==> src/rtl/trdb_trace_ctrl.sv <==
// Trace control FSM: gates the encoder datapath and sequences
// start/stop packet requests, drain wait and overflow reporting.
module trdb_trace_ctrl #(
    parameter int unsigned DRAIN_MAX = 16
) (
    input  logic       clk_i,
    input  logic       rst_ni,
    input  logic       activate_i,
    input  logic       trace_req_on_i,
    input  logic       trace_req_off_i,
    input  logic       encap_ready_i,
    input  logic       pkt_busy_i,
    input  logic       pkt_ack_i,
    output logic       trace_enable_o,
    output logic       start_pkt_req_o,
    output logic       stop_pkt_req_o,
    output logic       overflow_o,
    output logic       drain_timeout_o,
    output logic [2:0] state_o
);

    localparam int unsigned CW = $clog2(DRAIN_MAX + 1);
    localparam logic [CW-1:0] CNT_LAST = CW'(DRAIN_MAX - 1);
    localparam logic [CW-1:0] CNT_SAT = CW'(DRAIN_MAX);

    typedef enum logic [2:0] {
        OFF   = 3'd0,
        IDLE  = 3'd1,
        START = 3'd2,
        TRACE = 3'd3,
        STOP  = 3'd4,
        DRAIN = 3'd5
    } state_e;

    state_e        state_q, state_d;
    logic [CW-1:0] cnt_q, cnt_d;
    logic          on_prev_q, off_prev_q;
    logic          ovf_q, ovf_d;
    logic          tmo_q, tmo_d;
    logic          on_edge, off_edge;

    assign on_edge  = trace_req_on_i & ~on_prev_q;
    assign off_edge = trace_req_off_i & ~off_prev_q;

    // Next-state logic; deactivation overrides every other transition.
    always_comb begin
        state_d = state_q;
        cnt_d   = '0;
        ovf_d   = ovf_q;
        tmo_d   = 1'b0;
        if (!activate_i) begin
            state_d = OFF;
        end else begin
            case (state_q)
                OFF: state_d = IDLE;
                IDLE: begin
                    if (on_edge && !off_edge && encap_ready_i) begin
                        state_d = START;
                        ovf_d   = 1'b0;
                    end
                end
                START: begin
                    if (pkt_ack_i) state_d = TRACE;
                end
                TRACE: begin
                    if (!encap_ready_i) begin
                        state_d = STOP;
                        ovf_d   = 1'b1;
                    end else if (off_edge) begin
                        state_d = STOP;
                    end
                end
                STOP: begin
                    if (pkt_ack_i) state_d = DRAIN;
                end
                DRAIN: begin
                    if (!pkt_busy_i) begin
                        state_d = IDLE;
                    end else if (cnt_q == CNT_LAST) begin
                        state_d = IDLE;
                        tmo_d   = 1'b1;
                    end else if (cnt_q != CNT_SAT) begin
                        cnt_d = cnt_q + 1'b1;
                    end else begin
                        cnt_d = cnt_q;
                    end
                end
                default: state_d = OFF;
            endcase
        end
    end

    // State, drain counter, request edge history and flag registers.
    always_ff @(posedge clk_i or negedge rst_ni) begin
        if (!rst_ni) begin
            state_q    <= OFF;
            cnt_q      <= '0;
            on_prev_q  <= 1'b0;
            off_prev_q <= 1'b0;
            ovf_q      <= 1'b0;
            tmo_q      <= 1'b0;
        end else begin
            state_q    <= state_d;
            cnt_q      <= cnt_d;
            on_prev_q  <= trace_req_on_i;
            off_prev_q <= trace_req_off_i;
            ovf_q      <= ovf_d;
            tmo_q      <= tmo_d;
        end
    end

    assign trace_enable_o  = (state_q == START) || (state_q == TRACE) ||
                             (state_q == STOP);
    assign start_pkt_req_o = (state_q == START);
    assign stop_pkt_req_o  = (state_q == STOP);
    assign overflow_o      = ovf_q;
    assign drain_timeout_o = tmo_q;
    assign state_o         = state_q;

endmodule

==> config.mk <==
export PLATFORM = asap7
export DESIGN_NAME = trdb_trace_ctrl
export DESIGN_NICKNAME = d
export VERILOG_FILES = /design/src/rtl/trdb_trace_ctrl.sv
export SDC_FILE = /design/constraint.sdc
export NUM_CORES = 1
export LEC_CHECK = 0
export BUFFER_PORTS_ARGS = -buffer_cell BUFx4_ASAP7_75t_R
export CAP_MARGIN = 5
export CORE_UTILIZATION = 34
export CORNER = TC
export CTS_BUF_LIST = BUFx8_ASAP7_75t_R
export DETAILED_ROUTE_END_ITERATION = 8
export SKIP_CTS_REPAIR_TIMING = 1
export SLEW_MARGIN = 40
export SYNTH_ARGS = -nofsm -noshare
export SYNTH_HDL_FRONTEND = slang
export SYNTH_SLANG_ARGS = --single-unit
==> constraint.sdc <==
# times in ps, capacitances in fF
create_clock -name clk_i -period 695 [get_ports clk_i]
set_input_delay 139 -clock clk_i [delete_from_list [all_inputs] [get_ports clk_i]]
set_output_delay 139 -clock clk_i [all_outputs]
set_load 1 [all_outputs]
==> flow_summary.toml, run 1 <==
[routing]
detail-route-antenna-nets = 0
drc_violation_total_after_the_first_tritonroute_iteration = 18
drt_first_pass_iters = 2
drt-vias-per-instance = 5.08
route.final.wire_length_um = 166
routed-via-count = 686
routed_wire_length_per_instance_um = 1.23
drc_errors = 0

[clocking]
cts.root.buffer_cell = "BUFx8_ASAP7_75t_R"
clk-insertion-delay-late_ps = 42
cts_inserted_buffers = 3
h-tree-depth = 1
clk_path_buf_depth = 2
clock_tree_from_tritoncts = "done"
clkSlewWorstSetupHoldPaths_ps = 12
cts.sink_count = 12

[run]
drv.max_cap_violation_count = 0

[setup_path]
worst_reg2reg_setup_slack_ps = 402
crit_path_end_kind = "output port"
crit_fanout = 9
critical-path-max-stage-delay_ps = 94
critPathKind = "reg -> out"
arrival_ps = 254
setup.worst_path.start_class = "register"
timing.critical_path.required_ps = 556
crit_slowest_cell = "DFFASRHQNx1_ASAP7_75t_R"
crit_chain = "NAND2x1 -> NOR2x1 -> AO21x1 -> BUFx4"

[timing]
finalWorstPathRequiredPeriod_ps = 393
drv_slew = 0
post_route_setup_tns_ps = 0
layout_worst_path_cycle_share_pct = 56.5
final_hold_viol_count = 0
grt_setup_unrepaired = "no"
worst-slew-pin-transition_ps = 102
finalClockSkew_ps = 1.10
clock.fmax_mhz = 2550
max_slew_margin_pct = 68.1
setup_viol = 0

[pwr]
vdd_ir_drop_max_mv = 2.21
power-per-cell-area_nw_per_um2 = 6170
leakagePower_nw = 9.72

[global_routing]
grt_pass1_vias = 687
grt_max_degree = 13
first_pass_grt_wire_length_um = 293
total_overflow_reported_by_the_global_router = 0
grt.total_usage_pct = 3.97

[floorplan]
core-area_sq_um = 29.5
chipHeight_um = 7.49
placement_rows = 20
die-width_um = 7.49
floorplan.initialDensity_pct = 34.8
num_io_pins = 16
die-area_sq_um = 56.1

[cells_and_area]
stdcell_count = 135
layout-area-overhead-vs-synth_pct = 31.0
sequential_cell_area_sq_um = 4.55
filler_cell_count = 163
diodes = 0
layout-drive-gt1-share_pct = 32.6
design.final.nets = 104
multi_input_gate_area_sq_um = 4.42

[synthesis]
ys_async_sr_fraction_pct = 100
synthCells = 69
syn_area_sq_um = 10.3
postSynthRegisterBits = 12
most_frequently_used_cell_type_in_the_post_synthesis_netlist = "DFFASRHQNx1_ASAP7_75t_R"
synth_top_area_share_pct = 44.4
synth.distinct_cells = 27
number_of_synthesis_warnings = 1
synth_common_cells = "12 x DFFASRHQNx1_ASAP7_75t_R, 8 x AND3x1_ASAP7_75t_R, 7 x INVx1_ASAP7_75t_R, 5 x AND4x1_ASAP7_75t_R"
seq_area_frac_synth_pct = 44.4
postSynthAreaPerCell_sq_um = 0.149
dominantRegCellSynth = "DFFASRHQNx1_ASAP7_75t_R"
synth_top_cell_by_area = "DFFASRHQNx1_ASAP7_75t_R"
netlist_top_cells_area = "DFFASRHQNx1_ASAP7_75t_R 44%, AND3x1_ASAP7_75t_R 6.8%, AND4x1_ASAP7_75t_R 5.0%, BUFx6f_ASAP7_75t_R 4.3%, NOR3x1_ASAP7_75t_R 3.1%"

[placed_design]
post_detail_place_hpwl_um = 131
dp.cells = 131
gpl.final_weighted_congestion = 0.477
placement.io_buffers = 15

[min_path]
timing.hold.worst.class = "reg -> reg"

[run_status]
run_status = "complete, no violations"
-- critical path: cells and delay by family, from the launching register on --
kind / cells / cell delay, ps
flip-flops: 1 / 94
buffers and inverters: 1 / 26
AO/OA/AOI/OAI: 1 / 26
AND/OR/NAND/NOR: 2 / 63
-- sequential cells by signal, summed over array words and instances (netlist names) --
| register | flops |
|---|---|
| overflow_o | 1 |
| state_o | 3 |
| off_prev_q | 1 |
| drain_timeout_o | 1 |
| cnt_q | 5 |
| on_prev_q | 1 |
-- through the flow --
step                setup WS (ps)  utilization (%)  power [mW]  area, sq um  hold WS, ps
floorplan                     367                -      0.0554         10.7         60.4
global placement              345             43.2      0.0566         12.7         62.2
detailed placement            344             43.2      0.0565         12.7         63.0
CTS                           301             45.6      0.0833         13.4         62.3
global route                  295             45.6      0.0860         13.4         65.2
finish                        302             45.6      0.0828         13.4         61.8
-- power breakdown --
part	internal (mW)	total (mW)	switching, mW	leakage (nW)
combinational	0.0181	0.0325	0.0145	6.94
sequential	0.0171	0.0237	0.00655	1.82
clock	0.0194	0.0266	0.00721	0.955
-- cells in the final DEF, fill, tap and decap left out, types with 3 or more instances in the layout --
| cell | count |
|---|---|
| TIEHIx1_ASAP7_75t_R | 12 |
| INVx1_ASAP7_75t_R | 7 |
| AO21x1_ASAP7_75t_R | 3 |
| DFFASRHQNx1_ASAP7_75t_R | 12 |
| AND3x1_ASAP7_75t_R | 8 |
| AND4x1_ASAP7_75t_R | 5 |
| NAND2x1_ASAP7_75t_R | 3 |
| OR3x1_ASAP7_75t_R | 3 |
| BUFx4_ASAP7_75t_R | 15 |
| BUFx8_ASAP7_75t_R | 4 |
| OA21x2_ASAP7_75t_R | 3 |
-- cell type report --
class	count	share of cell area (%)
Timing Repair Buffer	15	11.4
Inverter	10	4.02
Clock buffer	4	5.21
Tie cell	12	3.91
Multi-Input combinational cell	42	32.9
Sequential cell	12	33.9
Tap cell	40	8.69
-- kinds of logic after synthesis --
kind of cell           Yosys count  synth area share (%)
XOR/XNOR                         2                  3.27
AND/OR/NAND/NOR                 29                  28.3
flip-flops                      12                  44.4
other                            1                 0.427
AO/OA/AOI/OAI                   11                  11.5
buffers and inverters           14                  12.1
-- worst paths after layout --
kind / from / endpoint / cells after the start
worst max-delay path: state_o[1] / trace_enable_o / 4
min in group asynchronous: rst_ni / cnt_q[2] / 1
max in group asynchronous: rst_ni / off_prev_q / 1
worst min-delay path: cnt_q[4] / drain_timeout_o / 1
worst min register to register: cnt_q[4] / drain_timeout_o / 1
worst max register to register: state_o[2] / state_o[2] / 5
-- routing by layer --
layer | vias to the layer above | global-route usage (%) | share of wire [%] | wire, um
M7 | - | 0 | 0 | 0
M6 | 0 | 0 | 0 | 0
M5 | 0 | 1.93 | 5.4 | 9
M4 | 14 | 2.18 | 9.6 | 16
M3 | 37 | 7.21 | 48 | 80
M2 | 359 | 8.37 | 36 | 60
M1 | 276 | - | - | -
Note: power is estimated with default switching activity, not from simulation.
==> run 2: changes to the inputs <==
- clock period: 695 -> 315 ps (I/O delays scaled with it)
==> flow_summary.toml, run 2 (synthesized netlist as in run 1, its figures left out) <==
[placed_design]
gpl.final_weighted_congestion = 0.459
placement.io_buffers = 15
pre_cts_slack_ps = 37.8
post_detail_place_hpwl_um = 140
dp.cells = 134

[timing]
finalClockSkew_ps = 0.965
post_route_setup_tns_ps = 0
finalWorstPathRequiredPeriod_ps = 300
setup_slack_ps = 15.1
worst-slew-pin-transition_ps = 79.0
drv_slew = 0
setup_viol = 0
max_slew_margin_pct = 75.3
layout_worst_path_cycle_share_pct = 95.2
clock.fmax_mhz = 3330
final_hold_viol_count = 0
grt_setup_unrepaired = "no"

[pwr]
power-per-cell-area_nw_per_um2 = 12900
power.total_mw = 0.175
vdd_ir_drop_max_mv = 6.83
leakagePower_nw = 10.0

[clocking]
h-tree-depth = 1
clock_tree_from_tritoncts = "done"
clk-insertion-delay-late_ps = 42
clk_path_buf_depth = 2
cts.root.buffer_cell = "BUFx8_ASAP7_75t_R"
cts.sink_count = 12
clkSlewWorstSetupHoldPaths_ps = 12
cts_inserted_buffers = 3

[cells_and_area]
stdcell_count = 137
filler_cell_count = 163
final_cell_mix = "15 x BUFx4_ASAP7_75t_R, 12 x DFFASRHQNx1_ASAP7_75t_R, 12 x TIEHIx1_ASAP7_75t_R"
register_with_the_most_flip_flops = "cnt_q"
layout-drive-gt1-share_pct = 34.0
design.final.nets = 107
leading_cell_type_in_the_layout_fill_and_taps_excluded = "BUFx4_ASAP7_75t_R"
final_core_utilization_pct = 45.9
largest_register_ffs = 5
diodes = 0
layout-area-overhead-vs-synth_pct = 31.9

[run_status]
run_status = "complete, no violations"

[run]
drv.max_cap_violation_count = 0

[setup_path]
timing.critical_path.required_ps = 252
crit_chain = "BUFx3 -> NAND2x1 -> NOR2x1 -> AO21x1 -> BUFx4"
crit_path_end_kind = "output port"
arrival_ps = 237
critical-path-max-stage-delay_ps = 66
critPathKind = "reg -> out"
crit_slowest_cell = "DFFASRHQNx1_ASAP7_75t_R"
crit_fanout = 8
setup.worst_path.start_class = "register"

[routing]
drc_violation_total_after_the_first_tritonroute_iteration = 34
route.final.wire_length_um = 176
detail-route-antenna-nets = 0
drt_first_pass_iters = 2
drt-vias-per-instance = 5.29
routed_wire_length_per_instance_um = 1.28
drc_errors = 0
routed-via-count = 725

[floorplan]
chipHeight_um = 7.49
num_io_pins = 16
core-area_sq_um = 29.5
die-area_sq_um = 56.1
placement_rows = 20
die-width_um = 7.49
floorplan.initialDensity_pct = 34.8

[global_routing]
grt_max_degree = 13
grt_pass1_vias = 730
total_overflow_reported_by_the_global_router = 0
grt.total_usage_pct = 4.19
first_pass_grt_wire_length_um = 307

[min_path]
timing.hold.worst.class = "in -> async"
-- run 2: changes by cell type in the layout (fill, tap and decap cells not counted) --
cell | before | now
BUFx3_ASAP7_75t_R | 0 | 3
BUFx8_ASAP7_75t_R | 4 | 3
-- run 2: per-layer routing --
| layer | routed length (um) | GRT usage (%) | part of all wire [%] | vias up |
|---|---|---|---|---|
| M1 | - | - | - | 281 |
| M2 | 68 | 9.09 | 39 | 392 |
| M4 | 15 | 2.54 | 8.5 | 12 |
| M3 | 82 | 7.43 | 47 | 40 |
| M7 | 0 | 0 | 0 | - |
| M6 | 0 | 0 | 0 | 0 |
| M5 | 9 | 1.70 | 5.1 | 0 |
-- run 2: final timing paths --
check,start,end,slack (ps),depth (start not counted)
max,state_o[1],trace_enable_o,15,5
max in group asynchronous,rst_ni,overflow_o,281,1
min in group clk_i,trace_req_on_i,on_prev_q,31,1
min,rst_ni,cnt_q[3],22,1
min reg2reg,cnt_q[4],drain_timeout_o,61,1
max reg2reg,state_o[2],state_o[2],36,6
-- run 2: worst max-delay path: cells and delay by family, from the launching register on --
kind                   cells  cell delay (ps)
flip-flops                 1               66
AND/OR/NAND/NOR            2               43
buffers and inverters      2               60
AO/OA/AOI/OAI              1               24
-- run 2: where the power goes --
group | internal, mW | switching [mW]
logic | 0.0423 | 0.0386
registers | 0.0378 | 0.00892
clock network | 0.0322 | 0.0147
total | 0.112 | 0.0623
-- run 2: metrics by stage --
step                      hold WS, ps  instance area, sq um
final                            22.3                  13.5
after global placement           61.3                  13.0
after detailed placement         62.7                  13.0
after global routing             23.1                  13.5
after floorplan                  41.8                  10.7
after CTS                        23.1                  13.5
-- run 2: cell type report --
type                    count  area [sq um]  share of cell area, %
flip-flops and latches     12          4.55                   33.7
inverters                  10         0.539                   3.99
tie cells                  12         0.525                   3.88
well taps                  40          1.17                   8.63
repair buffers             18          1.79                   13.3
multi-input cells          42          4.42                   32.7
clock buffers               3         0.525                   3.88
==> run 3: changes to the inputs <==
- ABC_AREA: not set -> 1
- RECOVER_POWER: not set -> 25
==> flow_summary.toml, run 3 <==
[run_status]
run_status = "complete, no violations"

[global_routing]
grt_pass1_vias = 777
total_overflow_reported_by_the_global_router = 0
first_pass_grt_wire_length_um = 347
grt_max_degree = 13
grt.total_usage_pct = 4.16

[min_path]
timing.hold.worst.class = "in -> async"

[setup_path]
crit-reg2reg-capture = "state_o[1]"
critPathKind = "reg -> out"
worst_reg2reg_setup_slack_ps = 52
crit_fanout = 5
worst_r2r_startpoint = "state_o[2]"
crit_path_end_kind = "output port"
arrival_ps = 243
setup.worst_path.start_class = "register"
timing.reg2reg.worst_path_depth = 7
timing.critical_path.required_ps = 252

[synthesis]
netlist_top_cells_area = "DFFASRHQNx1_ASAP7_75t_R 36%, NAND3x1_ASAP7_75t_R 7.5%, AND3x1_ASAP7_75t_R 6.8%, NAND2x2_ASAP7_75t_R 6.8%, OAI21x1_ASAP7_75t_R 6.4%"
synth_top_cell_by_area = "DFFASRHQNx1_ASAP7_75t_R"
synth_top_area_share_pct = 35.5
synth_common_cells = "12 x DFFASRHQNx1_ASAP7_75t_R, 11 x INVx1_ASAP7_75t_R, 10 x AND3x1_ASAP7_75t_R, 9 x NAND2x1_ASAP7_75t_R, 7 x OAI21x1_ASAP7_75t_R"
ys_async_sr_fraction_pct = 100
synth.distinct_cells = 23
dominantRegCellSynth = "DFFASRHQNx1_ASAP7_75t_R"
postSynthRegisterBits = 12
synthCells = 88
seq_area_frac_synth_pct = 35.5
syn_area_sq_um = 12.8
most_frequently_used_cell_type_in_the_post_synthesis_netlist = "DFFASRHQNx1_ASAP7_75t_R"
postSynthAreaPerCell_sq_um = 0.145
number_of_synthesis_warnings = 1

[run]
drv.max_cap_violation_count = 0

[floorplan]
die-area_sq_um = 66.2
num_io_pins = 16
chipHeight_um = 8.14
core-area_sq_um = 36.2
floorplan.initialDensity_pct = 35.3
placement_rows = 22
die-width_um = 8.14

[pwr]
power.clock.fraction_pct = 24.0
power-per-cell-area_nw_per_um2 = 12200
vdd_ir_drop_max_mv = 2.95
leakagePower_nw = 12.1
combinationalPowerShare_pct = 52.4
sequentialPowerShare_pct = 23.6
netSwitchingPower_mw = 0.0823
p_sw_share_pct = 41.9
power_report.internal_total_mw = 0.114

[timing]
worst-slew-pin-transition_ps = 104
setup_viol = 0
drv_slew = 0
post_route_setup_tns_ps = 0
layout_worst_path_cycle_share_pct = 97.1
finalClockSkew_ps = 0.992
clock.fmax_mhz = 3270
grt_setup_unrepaired = "no"
max_slew_margin_pct = 67.5
final_hold_viol_count = 0
finalWorstPathRequiredPeriod_ps = 306

[routing]
detail-route-antenna-nets = 0
routed-via-count = 825
m4RoutedLength_um = 13
m3_length_um = 96
drc_errors = 0
routed_wire_length_per_instance_um = 1.28
drt_first_pass_iters = 2
detail_route.wirelength.m2_um = 82
drt-vias-per-instance = 5.16
route.final.wire_length_um = 204
drc_violation_total_after_the_first_tritonroute_iteration = 16

[cells_and_area]
finish.instance_area_sq_um = 16.1
register_with_the_most_flip_flops = "cnt_q"
layout-drive-gt1-share_pct = 32.8
leading_cell_type_in_the_layout_fill_and_taps_excluded = "BUFx4_ASAP7_75t_R"
diodes = 0
largest_register_ffs = 5
final_cell_mix = "14 x BUFx4_ASAP7_75t_R, 12 x DFFASRHQNx1_ASAP7_75t_R, 12 x TIEHIx1_ASAP7_75t_R"
design.final.nets = 126
layout-area-overhead-vs-synth_pct = 25.7

[placed_design]
dpl_cell_area_sq_um = 15.6
gpl.final_weighted_congestion = 0.477
post_detail_place_hpwl_um = 170
placement.io_buffers = 15

[clocking]
cts_inserted_buffers = 3
h-tree-depth = 1
cts.root.buffer_cell = "BUFx8_ASAP7_75t_R"
clk-insertion-delay-late_ps = 42
clk_path_buf_depth = 2
cts.sink_count = 12
clkSlewWorstSetupHoldPaths_ps = 11
clock_tree_from_tritoncts = "done"
[run 3: cell families after synthesis]
family,after synthesis,synth area share (%)
flops,12,35.5
compound gates,14,12.3
other cells,1,0.342
simple gates,43,39.1
buf+inv,18,12.8
[run 3: worst max-delay path by stage]
stage	to	cells past startpoint	from
2_1_floorplan	state_o[0]	8	state_o[0]
3_3_place_gp	state_o[2]	7	state_o[2]
3_5_place_dp	state_o[2]	7	state_o[2]
4_1_cts	trace_enable_o	4	state_o[1]
5_1_grt	trace_enable_o	4	state_o[1]
6_report	trace_enable_o	4	state_o[1]
[run 3: layer usage]
metal / global-route usage (%) / share of wire (%)
M2: 9.06 / 40
M3: 7.72 / 47
M4: 1.67 / 6.4
M5: 2.08 / 5.4
M6: 0 / 0
M7: 0 / 0
[run 3: final cells by class]
class                   instances  area, sq um
flip-flops and latches         12         4.55
tie cells                      12        0.525
inverters                      15        0.962
multi-input cells              57         6.58
clock buffers                   3        0.525
well taps                      44         1.28
fillers                       193         20.1
repair buffers                 17         1.68
[run 3: critical path: stages (launching register included)]
cell and delay [ps]:
DFFASRHQNx1_ASAP7_75t_R 95, NAND2x2_ASAP7_75t_R 32, NOR2x2_ASAP7_75t_R 18, AO21x1_ASAP7_75t_R 27, BUFx4_ASAP7_75t_R 26
[run 3: power groups by stage]
stage / Combinational (mW) / Clock (mW) / Sequential, mW
2_1_floorplan: 0.0974 / 0 / 0.0423
3_3_place_gp: 0.104 / 0 / 0.0469
3_5_place_dp: 0.104 / 0 / 0.0470
4_1_cts: 0.104 / 0.0484 / 0.0464
5_1_grt: 0.108 / 0.0498 / 0.0468
6_report: 0.103 / 0.0472 / 0.0464
[run 3: through the flow]
step	power (mW)	hold WS (ps)	utilization (%)	std cells	worst slack, ps
after floorplan	0.140	41.8	-	99	78.6
after CTS	0.199	23.1	44.5	160	7.66
final	0.197	24.7	44.4	160	9.18
after global placement	0.151	56.7	43.0	157	52.5
after global routing	0.205	25.3	44.4	160	1.81
after detailed placement	0.151	58.5	43.0	157	51.3
